**src/rtl/cbus_arb_pkg.sv**
```systemverilog
`default_nettype none
// ============================================================================
// Module      : cbus_arb_pkg
// Description : Types and defaults for the cbus arbiter: FSM state encoding,
//               port index type and the default number of upstream masters.
// Revision    : 1.0 - initial release
// ============================================================================
package cbus_arb_pkg;

    localparam int CBUS_ARB_NUM_PORTS = 2;

    typedef enum logic [0:0] {
        IDLE = 1'b0,
        BUSY = 1'b1
    } arb_state_t;

    // Index type sized for the default port count.
    typedef logic [$clog2(CBUS_ARB_NUM_PORTS)-1:0] port_idx_t;

endpackage
`default_nettype wire

```
**src/rtl/cbus_pkg.sv**
```systemverilog
`default_nettype none
// ============================================================================
// Module      : cbus_pkg
// Description : Shared cache-bus (cbus) request/response structures used by
//               the DCache/ICache creq/cresp ports, the arbiter and the
//               memory/AXI bridge.
//               cbus_req_t  : valid, is_write, addr, len (beats), size,
//                             data, strobe
//               cbus_resp_t : ready (beat accepted/returned), last, data
// Revision    : 1.0 - initial release
// ============================================================================
package cbus_pkg;

    typedef struct packed {
        logic        valid;
        logic        is_write;
        logic [31:0] addr;
        logic [7:0]  len;      // burst length in beats
        logic [2:0]  size;
        logic [31:0] data;
        logic [3:0]  strobe;
    } cbus_req_t;

    typedef struct packed {
        logic        ready;
        logic        last;
        logic [31:0] data;
    } cbus_resp_t;

endpackage
`default_nettype wire

```
**src/rtl/cbus_arbiter_rr_picker.sv**
```systemverilog
`default_nettype none
// ============================================================================
// Module      : rr_picker
// Description : Combinational round-robin picker. Returns the index of the
//               first set bit of 'valid' at or after 'rr_ptr', searching
//               cyclically, plus a flag saying whether any bit is set.
// Ports       : valid     in  [N]          request vector
//               rr_ptr    in  [clog2(N)]   highest-priority index
//               grant     out [clog2(N)]   selected index ('0 if none)
//               any_valid out 1            at least one request present
// Revision    : 1.0 - initial release
// ============================================================================
module rr_picker #(
    parameter int N = 2
) (
    input  logic [N-1:0]         valid,
    input  logic [$clog2(N)-1:0] rr_ptr,
    output logic [$clog2(N)-1:0] grant,
    output logic                 any_valid
);

    localparam int IDX_W = $clog2(N);

    int idx;

    // Walk offsets from farthest to nearest so the nearest valid port
    // (smallest cyclic distance from rr_ptr) is written last and wins.
    always_comb begin
        grant = '0;
        idx   = 0;
        for (int k = N - 1; k >= 0; k--) begin
            idx = int'(rr_ptr) + k;
            if (idx >= N) begin
                idx = idx - N;
            end
            if (valid[idx[IDX_W-1:0]]) begin
                grant = idx[IDX_W-1:0];
            end
        end
    end

    assign any_valid = |valid;

endmodule
`default_nettype wire

```
**src/rtl/cbus_arbiter.sv**
```systemverilog
`default_nettype none
// ============================================================================
// Module      : cbus_arbiter
// Description : Multiplexes NUM_PORTS cache-side cbus masters (port 0 =
//               ICache, port 1 = DCache) onto the single memory-side cbus.
//               Registered round-robin grant, locked for a whole transaction
//               and released on the beat carrying oresp.ready && oresp.last.
//               One IDLE bubble cycle separates consecutive transactions.
// Ports       : clk        in   clock, rising edge
//               resetn     in   asynchronous active-low reset
//               ireqs      in   cbus_req_t  [NUM_PORTS] master requests
//               iresps     out  cbus_resp_t [NUM_PORTS] master responses
//               oreq       out  cbus_req_t  request to memory side
//               oresp      in   cbus_resp_t response from memory side
//               grant_cnt  out  [NUM_PORTS][STAT_WIDTH] grants per port
//                               (only with CBUS_ARB_STATS_EN)
// Config      : `define CBUS_ARB_STATS_EN adds the grant_cnt port, the
//               STAT_WIDTH parameter and per-port wrapping grant counters.
// Revision    : 1.0 - initial release
// ============================================================================
module cbus_arbiter
    import cbus_pkg::*;
    import cbus_arb_pkg::*;
#(
    parameter int NUM_PORTS  = CBUS_ARB_NUM_PORTS
`ifdef CBUS_ARB_STATS_EN
   ,parameter int STAT_WIDTH = 32
`endif
) (
    input  logic       clk,
    input  logic       resetn,
    input  cbus_req_t  ireqs  [NUM_PORTS],
    output cbus_resp_t iresps [NUM_PORTS],
    output cbus_req_t  oreq,
    input  cbus_resp_t oresp
`ifdef CBUS_ARB_STATS_EN
   ,output logic [STAT_WIDTH-1:0] grant_cnt [NUM_PORTS]
`endif
);

    localparam int IDX_W = $clog2(NUM_PORTS);

    arb_state_t           state;
    arb_state_t           next_state;
    logic [IDX_W-1:0]     owner;
    logic [IDX_W-1:0]     next_owner;
    logic [IDX_W-1:0]     rr_ptr;
    logic [IDX_W-1:0]     next_rr_ptr;
    logic [IDX_W-1:0]     pick_idx;
    logic [NUM_PORTS-1:0] req_valid;
    logic                 any_valid;

    for (genvar i = 0; i < NUM_PORTS; i++) begin : g_valid
        assign req_valid[i] = ireqs[i].valid;
    end

    rr_picker #(
        .N (NUM_PORTS)
    ) u_picker (
        .valid     (req_valid),
        .rr_ptr    (rr_ptr),
        .grant     (pick_idx),
        .any_valid (any_valid)
    );

    // ------------------------------------------------------------------
    // State register
    // ------------------------------------------------------------------
    always_ff @(posedge clk or negedge resetn) begin
        if (!resetn) begin
            state  <= IDLE;
            owner  <= '0;
            rr_ptr <= '0;
        end else begin
            state  <= next_state;
            owner  <= next_owner;
            rr_ptr <= next_rr_ptr;
        end
    end

    // ------------------------------------------------------------------
    // Next-state logic
    // ------------------------------------------------------------------
    always_comb begin
        next_state  = state;
        next_owner  = owner;
        next_rr_ptr = rr_ptr;
        case (state)
            IDLE: begin
                // Memory-side ready/last are ignored here: nothing is owned.
                if (any_valid) begin
                    next_state = BUSY;
                    next_owner = pick_idx;
                end
            end
            BUSY: begin
                if (oresp.ready && oresp.last) begin
                    next_state  = IDLE;
                    next_rr_ptr = (owner == IDX_W'(NUM_PORTS - 1)) ? '0 : owner + 1'b1;
                end
            end
            default: begin
                next_state = IDLE;
            end
        endcase
    end

    // ------------------------------------------------------------------
    // Datapath routing: the owner's request is forwarded live each beat,
    // so changes in its write data reach memory without extra latency.
    // ------------------------------------------------------------------
    always_comb begin
        oreq = '0;
        for (int i = 0; i < NUM_PORTS; i++) begin
            iresps[i] = '0;
        end
        if (state == BUSY) begin
            oreq          = ireqs[owner];
            iresps[owner] = oresp;
        end
    end

`ifdef CBUS_ARB_STATS_EN
    logic grant_fire;

    assign grant_fire = (state == IDLE) && any_valid;

    for (genvar i = 0; i < NUM_PORTS; i++) begin : g_stats
        always_ff @(posedge clk or negedge resetn) begin
            if (!resetn) begin
                grant_cnt[i] <= '0;
            end else if (grant_fire && (pick_idx == IDX_W'(i))) begin
                grant_cnt[i] <= grant_cnt[i] + 1'b1;
            end
        end
    end
`endif

`ifndef SYNTHESIS
    // The owning master must hold valid until its last beat completes.
    always @(posedge clk) begin
        if (resetn && (state == BUSY)) begin
            assert (ireqs[owner].valid)
                else $error("cbus_arbiter: owner %0d dropped valid mid-transaction", owner);
        end
    end
`endif

endmodule
`default_nettype wire

```
**config.mk**
```make
export PLATFORM = ihp-sg13g2
export DESIGN_NAME = cbus_arbiter
export DESIGN_NICKNAME = d
export VERILOG_FILES = /design/src/rtl/cbus_arb_pkg.sv /design/src/rtl/cbus_pkg.sv /design/src/rtl/cbus_arbiter_rr_picker.sv /design/src/rtl/cbus_arbiter.sv
export SDC_FILE = /design/constraint.sdc
export NUM_CORES = 1
export LEC_CHECK = 0
export BUFFER_PORTS_ARGS = -buffer_cell sg13g2_buf_2
export CAP_MARGIN = 25
export CORE_MARGIN = 20
export CORE_UTILIZATION = 31
export DETAILED_ROUTE_END_ITERATION = 16
export GPL_TIMING_DRIVEN = 1
export PLACE_DENSITY = 0.8
export SLEW_MARGIN = 20
export SYNTH_ARGS = -nofsm -noshare
export SYNTH_HDL_FRONTEND = slang
export SYNTH_SLANG_ARGS = --single-unit
```
**constraint.sdc**
```tcl
create_clock -name clk -period 0.8 [get_ports clk]
set_input_delay 0.04 -clock clk [delete_from_list [all_inputs] [get_ports clk]]
set_output_delay 0.04 -clock clk [all_outputs]
set_load 0.005 [all_outputs]
```
# Word level (Yosys, flattened, before mapping)
# Index checks and enable logic that the tools add are counted.
[op_classes] div_mod_pow=0 mux=19 n_reduce_logical=5 add_sub_neg=4 mul=0 n_lt_le_gt_ge=6 shift=0 eq_ne=0 n_bitwise=3
[op_table] op="two-way mux 81 bit" count=4
[op_table] op="bitwise AND 68 bit" count=1
[op_table] op="two-way mux 68 bit" count=1
[op_table] op="demux 34 bit (select 1 bit)" count=1
[op_table] op="two-way mux 34 bit" count=1
[op_table] op="two-way mux 1 bit" count=11
[op_table] op="greater-or-equal comparator 2 bit, second input constant" count=2
[op_table] op="< comparator 1 x 2 -> 1 bit, second input constant" count=2
[op_table] op="AND reduction 2 bit" count=2
[op_table] op="adder 1 x 1 -> 2 bit, second input constant" count=1
[op_table] op="greater-or-equal comparator 1 x 2 -> 1 bit, second input constant" count=1
[op_table] op="logical AND 1 bit" count=2
[op_table] op="< comparator 2 x 1 -> 1 bit, second input constant" count=1
[op_table] op="inverter 1 -> 2 bit" count=1
[op_table] op="one-hot mux 1 bit (2 select lines)" count=1
[op_table] op="OR reduction 2 bit" count=1
[op_table] op="subtractor 1 bit, second input constant" count=2
[op_table] op="adder 1 bit, second input constant" count=1
[op_table] op="inverter 1 bit" count=1
[totals] ramBits=0 latchBits=0 in_bits=198 romBits=0 mem_count=0 reg_bits=3 word_cells=40

# Depth between registers and ports, before layout
# Gate-level depths: netlist of the first run.
[logic_depth] depth_word=7 depth_mapped=4 mapped_depth_nobuf=2

# Cells and area by module
# Synthesis of the first run repeated with hierarchy kept, for this count alone.
[unflattened] cells_unflattened=272 hier_area_um2=3725.0
[modules_own_cells] module="cbus_arbiter" seq_area_each_um2=147.0 area_per_inst_um2=3697.7 cells_per_inst=269 n_inst=1
[modules_own_cells] module="rr_picker" seq_area_each_um2=0.0 area_per_inst_um2=27.2 cells_per_inst=3 n_inst=1

# Worst setup path after synthesis of the first run
# OpenSTA, ideal clock, no wires.
[synth_timing] kind="register to output" startpoint="register owner" endpoint="output port oreq[10] in the netlist's numbering" slack_ps=104 path_stages_with_launch=5 arrival_time_ps=656 cell_sequence="dfrbpq_1 > buf_16 > buf_16 > mux2_1 > and2_1"
[synth_rtl] item="from (decl)" line_no="cbus_arbiter.sv:45" rtl="logic [IDX_W-1:0] owner;"
[synth_rtl] item="from (signal assigned)" line_no="cbus_arbiter.sv:76" rtl="owner <= next_owner;"
[synth_rtl] item="to (decl)" line_no="cbus_arbiter.sv:34" rtl="output cbus_req_t oreq,"

==> impl_metrics.ini, run 1 <==
[outcome]
status = finished with violations
violations = negative setup slack

[sta]
max_freq_ghz = 0.992
fanout_violations = 0
layout_min_cycle_time_ps = 1010
worstMarginPinSlew_ps = 126
finalHoldViolations = 0
drv_slew = 0
slew_headroom_pct = 95.0
grt_setup_unrepaired = true
fin_crit_sh_pct = 126
skew_ps = 1.12
setup_ws_ps = -208
setup_violations = 150

[setup_path]
rr_worst_depth = 3
cp.arrival_ps = 970
max_stage_delay_ps = 200
cp-start-kind = flip-flop
cp.required_ps = 760
r2r-end = rr_ptr
cp_max_fo = 6
path_cells = buf_8, buf_16, buf_16, buf_8, mux2_1, and2_1, buf_2
rrSetupSlack_ps = 0
endpoint_kind = primary output
reg2reg_from = state
crit_slowest_cell = dfrbpq_2
crit_type = reg2out

[clock_tree]
clkTransAtPathRegs_ps = 30
htreeDepth = 1
clockBufferDepth = 2
ctsHoldBuffers = 0
root_buffer = buf_4
cts.sinks = 3
insertion_delay_ps = 150
cts-buffers-inserted = 3
cts_tree = built

[logic_synthesis]
yosysWarnings = 1
synth-xor-area-share_pct = 0
synth_nets = 468
seq_area_frac_synth_pct = 3.92
synth_compound_area_share_pct = 0.290
synthMuxAreaShare_pct = 39.8
yosys.area.top_type = mux2_1
ys_ff_latch = 3
synth_comb_area_leader = multiplexers
synthCells = 270
synthSimpleGateAreaFrac_pct = 38.2
syn_area_sq_um = 3740
synth.distinct_cells = 16
syn_area_per_cell_sq_um = 13.9
synthTopCellsByArea = mux2_1 (39%), and2_1 (37%), buf_16 (11%)
synth_top_area_share_pct = 38.8

[route]
vias = 3106
drt-total-wl_um = 19500
wl_per_cell_um = 29.8
drc = 0
dr.pass1.iters = 4
ant_nets = 0
viasPerCell = 4.74
drt_iter0_markers = 186

[global_routing]
grt_max_degree = 9
grt_usage_pct = 10.9
grt_pass1_wl_um = 26300
antenna_found_initial = 0
grt_overflow = 0
grt_pass1_vias = 3233

[layout]
fin_nets = 854
area_delta_synth_final_pct = 99.8
stdcell_area_sq_um = 7480
diodes = 0
drive_above_1_share_pct = 60.6

[power_and_ir_drop]
power_leakage_nw = 336
ir_drop_mv = 12.7
p_per_area_nw_per_um2 = 691

[die]
rows = 28
n_tap_cell = 0
die-area_sq_um = 22500
floorplan.initialDensity_pct = 32.3
core_region_area_sq_um = 11600
dieWidth_um = 150
ioPinCount = 347
die_height_um = 150

[place]
placed_area_sq_um = 6970
place_hpwl_um = 17600
place.gp.congestion = 0.658
dpl_worst_slack_ps = -289
port-buffer-count = 346

[min_path]
hp-class = in2async

[job]
drv_cap = 0
-- stage by stage --
| step | TNS, ps | total power, W | cells | hold slack [ps] | util (%) |
|---|---|---|---|---|---|
| final | -21020 | 0.00517 | 655 | 78.4 | 64.6 |
| after global routing | -27530 | 0.00545 | 655 | 78.0 | 64.6 |
| after CTS | -21510 | 0.00508 | 652 | 75.9 | 64.0 |
| after detailed placement | -4490 | 0.00436 | 640 | 233 | 60.2 |
| after global placement | -1160 | 0.00426 | 639 | 234 | 60.2 |
| after floorplan | 0 | 0.00287 | 270 | 137 | - |
-- timing repair --
| action | CTS | global route |
|---|---|---|
| cloned | 0 | 0 |
| pin swaps | 42 | 3 |
| hold endpoints to repair | 0 | 0 |
| endpoints found under the setup margin | 149 | 150 |
| setup buffers | 8 | 5 |
| gates resized for setup | 34 | 9 |
-- cell usage after synthesis, drive strengths merged --
cell type / instances
or3: 1
mux2: 82
and2: 151
dfrbpq: 3
inv: 1
buf: 26
nor2b: 2
a22oi: 1
nand2b: 1
nand2: 1
nand3: 1
-- layer usage --
metal   GRT usage (%)  up-vias  wire length [um]
Metal1              -     1652                 -
Metal2           26.5     1385             10000
Metal3           17.8       69              9160
Metal4          0.229        0               330
Metal5              0        -                 0
-- sequential cells by signal (all words and copies together) (netlist names) --
signal	cells
rr_ptr	1
owner	1
state	1
-- critical path, delay by kind of cell, from the launching register on --
kind | cells | cell delay, ps
buffers and inverters | 5 | 390
flip-flops | 1 | 200
multiplexers | 1 | 130
AND/OR/NAND/NOR | 1 | 100
-- power breakdown --
part | switching [W] | internal (W)
registers | 0.0000220 | 0.000254
logic | 0.00159 | 0.00311
clock network | 0.0000525 | 0.000140
-- final cells by class --
class / instances / area, sq um
Inverter: 1 / 5.44
Clock buffer: 3 / 43.5
Timing Repair Buffer: 407 / 4340
Fill cell: 624 / 4100
Sequential cell: 3 / 149
Clock inverter: 1 / 5.44
Multi-Input combinational cell: 240 / 2930
-- cells by family after synthesis --
group,count (synthesis)
flip-flops,3
buffers and inverters,27
AO/OA/AOI/OAI,1
AND/OR/NAND/NOR,157
multiplexers,82
-- worst max-delay path by stage --
stage,to,depth (start not counted),start
floorplan,oreq[10],4,owner
global placement,oreq[44],6,owner
detailed placement,oreq[38],7,owner
CTS,oreq[38],7,owner
global route,oreq[24],7,owner
finish,oreq[24],7,owner
-- cells in the final DEF, fill, tap and decap left out --
cell / synthesis / layout
buf_2: 0 / 355
and2_1: 151 / 150
mux2_1: 80 / 80
buf_8: 7 / 21
buf_1: 8 / 18
buf_16: 9 / 10
buf_4: 2 / 6
mux2_2: 2 / 2
inv_1: 1 / 2
dfrbpq_1: 3 / 2
nor2b_2: 1 / 1
and2_2: 0 / 1
nand3_1: 1 / 1
or3_1: 1 / 1
nor2b_1: 1 / 1
nand2_1: 1 / 1
nand2b_1: 1 / 1
a22oi_1: 1 / 1
dfrbpq_2: 0 / 1
(Power assumes the default switching activity.)
==> run 2, diff against run 1 <==
- CORE_MARGIN: 20 -> default
==> impl_metrics.ini, run 2 (synthesized netlist as in run 1, its figures left out) <==
[outcome]
status = finished with violations
violations = negative setup slack

[route]
ant_nets = 0
dr.pass1.iters = 4
drt-total-wl_um = 19300
drc = 0
wl_per_cell_um = 29.4
vias = 3163
viasPerCell = 4.81
drt_iter0_markers = 152

[setup_path]
crit_type = reg2out
rr_worst_depth = 3
cp-start-kind = flip-flop
rrSetupSlack_ps = 40
cp-startpoint = owner
reg2reg_from = state
setup.worst_path.end = iresps[9]
r2r-end = rr_ptr
cp_max_fo = 8
cp.required_ps = 760
cp.arrival_ps = 930
endpoint_kind = primary output

[layout]
fin_nets = 857
reg_top3 = owner (1), rr_ptr (1), state (1)
mostFrequentLayoutCell = buf_2
nFillCells = 600
layout_common_cells = buf_2 (356), and2_1 (148), mux2_1 (80), buf_8 (19), buf_1 (18)
drive_above_1_share_pct = 61.1
diodes = 0
fin_util_pct = 66.1
area_delta_synth_final_pct = 105

[clock_tree]
htreeDepth = 1
cts_tree = built
clkTransAtPathRegs_ps = 30
cts-buffers-inserted = 3
cts.sinks = 3
root_buffer = buf_4
insertion_delay_ps = 150
clockBufferDepth = 2
ctsHoldBuffers = 0

[global_routing]
grt_pass1_wl_um = 26300
antenna_found_initial = 0
grt_max_degree = 9
grt_usage_pct = 11.3
grt_pass1_vias = 3264
grt_overflow = 0

[sta]
slew_headroom_pct = 95.5
drv_slew = 0
layout_min_cycle_time_ps = 974
fin_crit_sh_pct = 122
fanout_violations = 0
skew_ps = 2.35
setup_violations = 149
worstMarginPinSlew_ps = 114
max_freq_ghz = 1.03
finalHoldViolations = 0
grt_setup_unrepaired = true
whs_ps = 76.8
setup_ws_ps = -174

[job]
drv_cap = 0

[die]
n_tap_cell = 0
floorplan.initialDensity_pct = 32.3
core_region_area_sq_um = 11600
die_height_um = 145
ioPinCount = 347
die-area_sq_um = 21000
rows = 28
dieWidth_um = 145

[place]
port-buffer-count = 346
dpl_worst_slack_ps = -58.8
place.gp.congestion = 0.633
place_hpwl_um = 16800

[power_and_ir_drop]
ir_drop_mv = 8.60
p_per_area_nw_per_um2 = 712
power_leakage_nw = 333
power_w = 0.00545

[min_path]
hp-class = in2async
-- run 2: final cells by class --
type	count	area (sq um)	area share, %
clock inverters	1	5.44	0.0711
multi-input cells	240	2940	38.4
repair buffers	410	4520	59.0
inverters	1	5.44	0.0711
clock buffers	3	43.5	0.569
flip-flops and latches	3	149	1.94
-- run 2: worst min path at each step --
stage,from,slack [ps],endpoint
after global placement,resetn,230,rr_ptr
final,resetn,80,owner
after CTS,resetn,80,state
after floorplan,resetn,140,owner
after detailed placement,resetn,230,rr_ptr
after global routing,resetn,80,state
-- run 2: critical path, stage by stage, from the launching register on --
cell and delay [ps]:
dfrbpq_2 200, buf_8 100, and2_2 130, buf_8 100, buf_16 70, and2_1 90
buf_2 80
-- run 2: stage by stage --
| stage | TNS, ps | cell area (sq um) | instances |
|---|---|---|---|
| after detailed placement | -2280 | 6940 | 647 |
| after global placement | -1300 | 6940 | 647 |
| after global routing | -25820 | 7660 | 658 |
| final | -18680 | 7660 | 658 |
| after floorplan | 0 | 3740 | 270 |
| after CTS | -20330 | 7400 | 656 |
-- run 2: metal layers --
metal / wire length, um / global-route usage, % / up-vias / share of wire [%]
Metal1: - / - / 1657 / -
Metal2: 10100 / 27.3 / 1470 / 52
Metal4: 189 / 0 / 0 / 0.98
Metal3: 9080 / 19.0 / 36 / 47
Metal5: 0 / 0 / - / 0
-- run 2: report_power, final --
part / internal (W) / total [W] / switching, W
sequential: 0.000254 / 0.000274 / 0.0000202
combinational: 0.00334 / 0.00498 / 0.00165
clock: 0.000140 / 0.000195 / 0.0000549
-- run 2: timing repair --
action,CTS,global route
setup endpoints to repair,150,150
setup buffers,5,2
resized for setup,31,27
pin swaps,35,2
==> run 3, diff against run 2 <==
- BUFFER_PORTS_ARGS: -buffer_cell sg13g2_buf_2 -> -buffer_cell sg13g2_buf_4
==> impl_metrics.ini, run 3 (synthesized netlist as in run 1, its figures left out) <==
[outcome]
status = finished with violations
violations = negative setup slack

[global_routing]
grt_pass1_vias = 3142
grt_overflow = 0
grt_pass1_wl_um = 27500
grt_usage_pct = 12.2
grt_max_degree = 9
antenna_found_initial = 0

[power_and_ir_drop]
p_per_area_nw_per_um2 = 628
pwr-share-comb_pct = 92.1
ir_drop_mv = 12.8
power_leakage_nw = 283
p_sw_share_pct = 29.0
seqPwrFrac_pct = 4.7
p_sw_w = 0.00170
p_clk_share_pct = 3.2
p_int_w = 0.00417

[setup_path]
cp_num_buf_inv = 4
cp.required_ps = 760
crit_type = reg2out
cp-start-kind = flip-flop
cp-startpoint = owner
reg2reg_from = state
endpoint_kind = primary output
crit_slowest_cell = dfrbpq_2
rrSetupSlack_ps = 80
r2r-end = rr_ptr
critical-path-top-delay-family = buffers and inverters
cp.arrival_ps = 940
cp_max_fo = 8
path_cells = buf_8, buf_1, buf_8, mux2_2, and2_1, buf_4
max_stage_delay_ps = 200
rr_worst_depth = 3
crit_top_cell = buf_8

[clock_tree]
clkTransAtPathRegs_ps = 30
clockBufferDepth = 2
cts_tree = built
root_buffer = buf_4
cts.sinks = 3
htreeDepth = 1
ctsHoldBuffers = 0
cts-buffers-inserted = 3
insertion_delay_ps = 150

[sta]
slew_headroom_pct = 94.6
setup_ws_ps = -182
fin_tns_setup_ps = -21550
layout_min_cycle_time_ps = 982
whs_ps = 69.0
drv_slew = 0
finalHoldViolations = 0
max_freq_ghz = 1.02
grt_setup_unrepaired = true
fanout_violations = 0
setup_violations = 149
worstMarginPinSlew_ps = 135
fin_crit_sh_pct = 123
skew_ps = 0.350

[die]
core_region_area_sq_um = 11600
ioPinCount = 347
n_tap_cell = 0
rows = 28
floorplan.initialDensity_pct = 32.3
die_height_um = 145
die-area_sq_um = 21000
dieWidth_um = 145

[route]
wl_metal4_um = 208
drc = 0
ant_nets = 0
dr_wl_metal3_um = 9680
wl_per_cell_um = 30.6
drt_iter0_markers = 105
viasPerCell = 4.54
route.layer.metal2.wl_um = 10100
top_layer = Metal4
dr.pass1.iters = 4
vias = 2957
drt-total-wl_um = 19900

[place]
place_hpwl_um = 18100
place.gp.congestion = 0.633
port-buffer-count = 346
placed_area_sq_um = 8640
placedCellCount = 639

[layout]
stdcell_count = 652
reg_top3 = owner (1), rr_ptr (1), state (1)
layout_common_cells = buf_4 (331), and2_1 (148), mux2_1 (80), buf_8 (46), buf_1 (15)
drive_above_1_share_pct = 61.3
area_delta_synth_final_pct = 149
diodes = 0
stdcell_area_sq_um = 9340
nFillCells = 464
fin_nets = 851
mostFrequentLayoutCell = buf_4

[min_path]
hp-class = in2async

[job]
drv_cap = 0
-- run 3: final cells by class --
type,count,area [sq um],share of cell area [%]
multi-input combinational,240,2940,31.4
timing repair buffer,404,6200,66.4
inverter,1,5.44,0.0583
sequential,3,151,1.61
clock inverter,1,5.44,0.0583
clock buffer,3,43.5,0.466
-- run 3: worst max-delay path by stage --
stage	endpoint	cells after the start
after global routing	oreq[0]	6
after floorplan	oreq[10]	4
after detailed placement	oreq[39]	5
after global placement	oreq[30]	5
after CTS	oreq[47]	6
final	oreq[0]	6
-- run 3: power groups by stage --
stage | clock network (W) | registers (W) | logic (W)
after floorplan | 0 | 0.000273 | 0.00260
after global placement | 0 | 0.000279 | 0.00450
after detailed placement | 0 | 0.000284 | 0.00456
after CTS | 0.000192 | 0.000275 | 0.00523
after global routing | 0.000203 | 0.000281 | 0.00571
final | 0.000189 | 0.000277 | 0.00540
-- run 3: metrics by stage --
stage               power, W  util, %  worst slack, ps
floorplan            0.00287        -              104
global placement     0.00478     74.6            -94.5
detailed placement   0.00484     74.6             -143
CTS                  0.00569     79.6             -165
global route         0.00619     80.7             -226
finish               0.00587     80.7             -182
-- run 3: worst reg2reg max path, stage by stage (launching register included) --
cell,delay [ps]
dfrbpq_2,190
buf_2,120
nand3_1,130
mux2_1,160
-- run 3: metal layers --
| layer | vias up | global-route usage [%] |
|---|---|---|
| Metal4 | 0 | 0 |
| Metal1 | 1644 | - |
| Metal2 | 1279 | 29.0 |
| Metal5 | - | 0 |
| Metal3 | 34 | 20.8 |
-- run 3: what timing repair did --
| item | in CTS | in global routing |
|---|---|---|
| gates resized for setup | 65 | 11 |
| setup buffers | 7 | 3 |
| endpoints found under the setup margin | 150 | 150 |
| pin swaps | 36 | 1 |
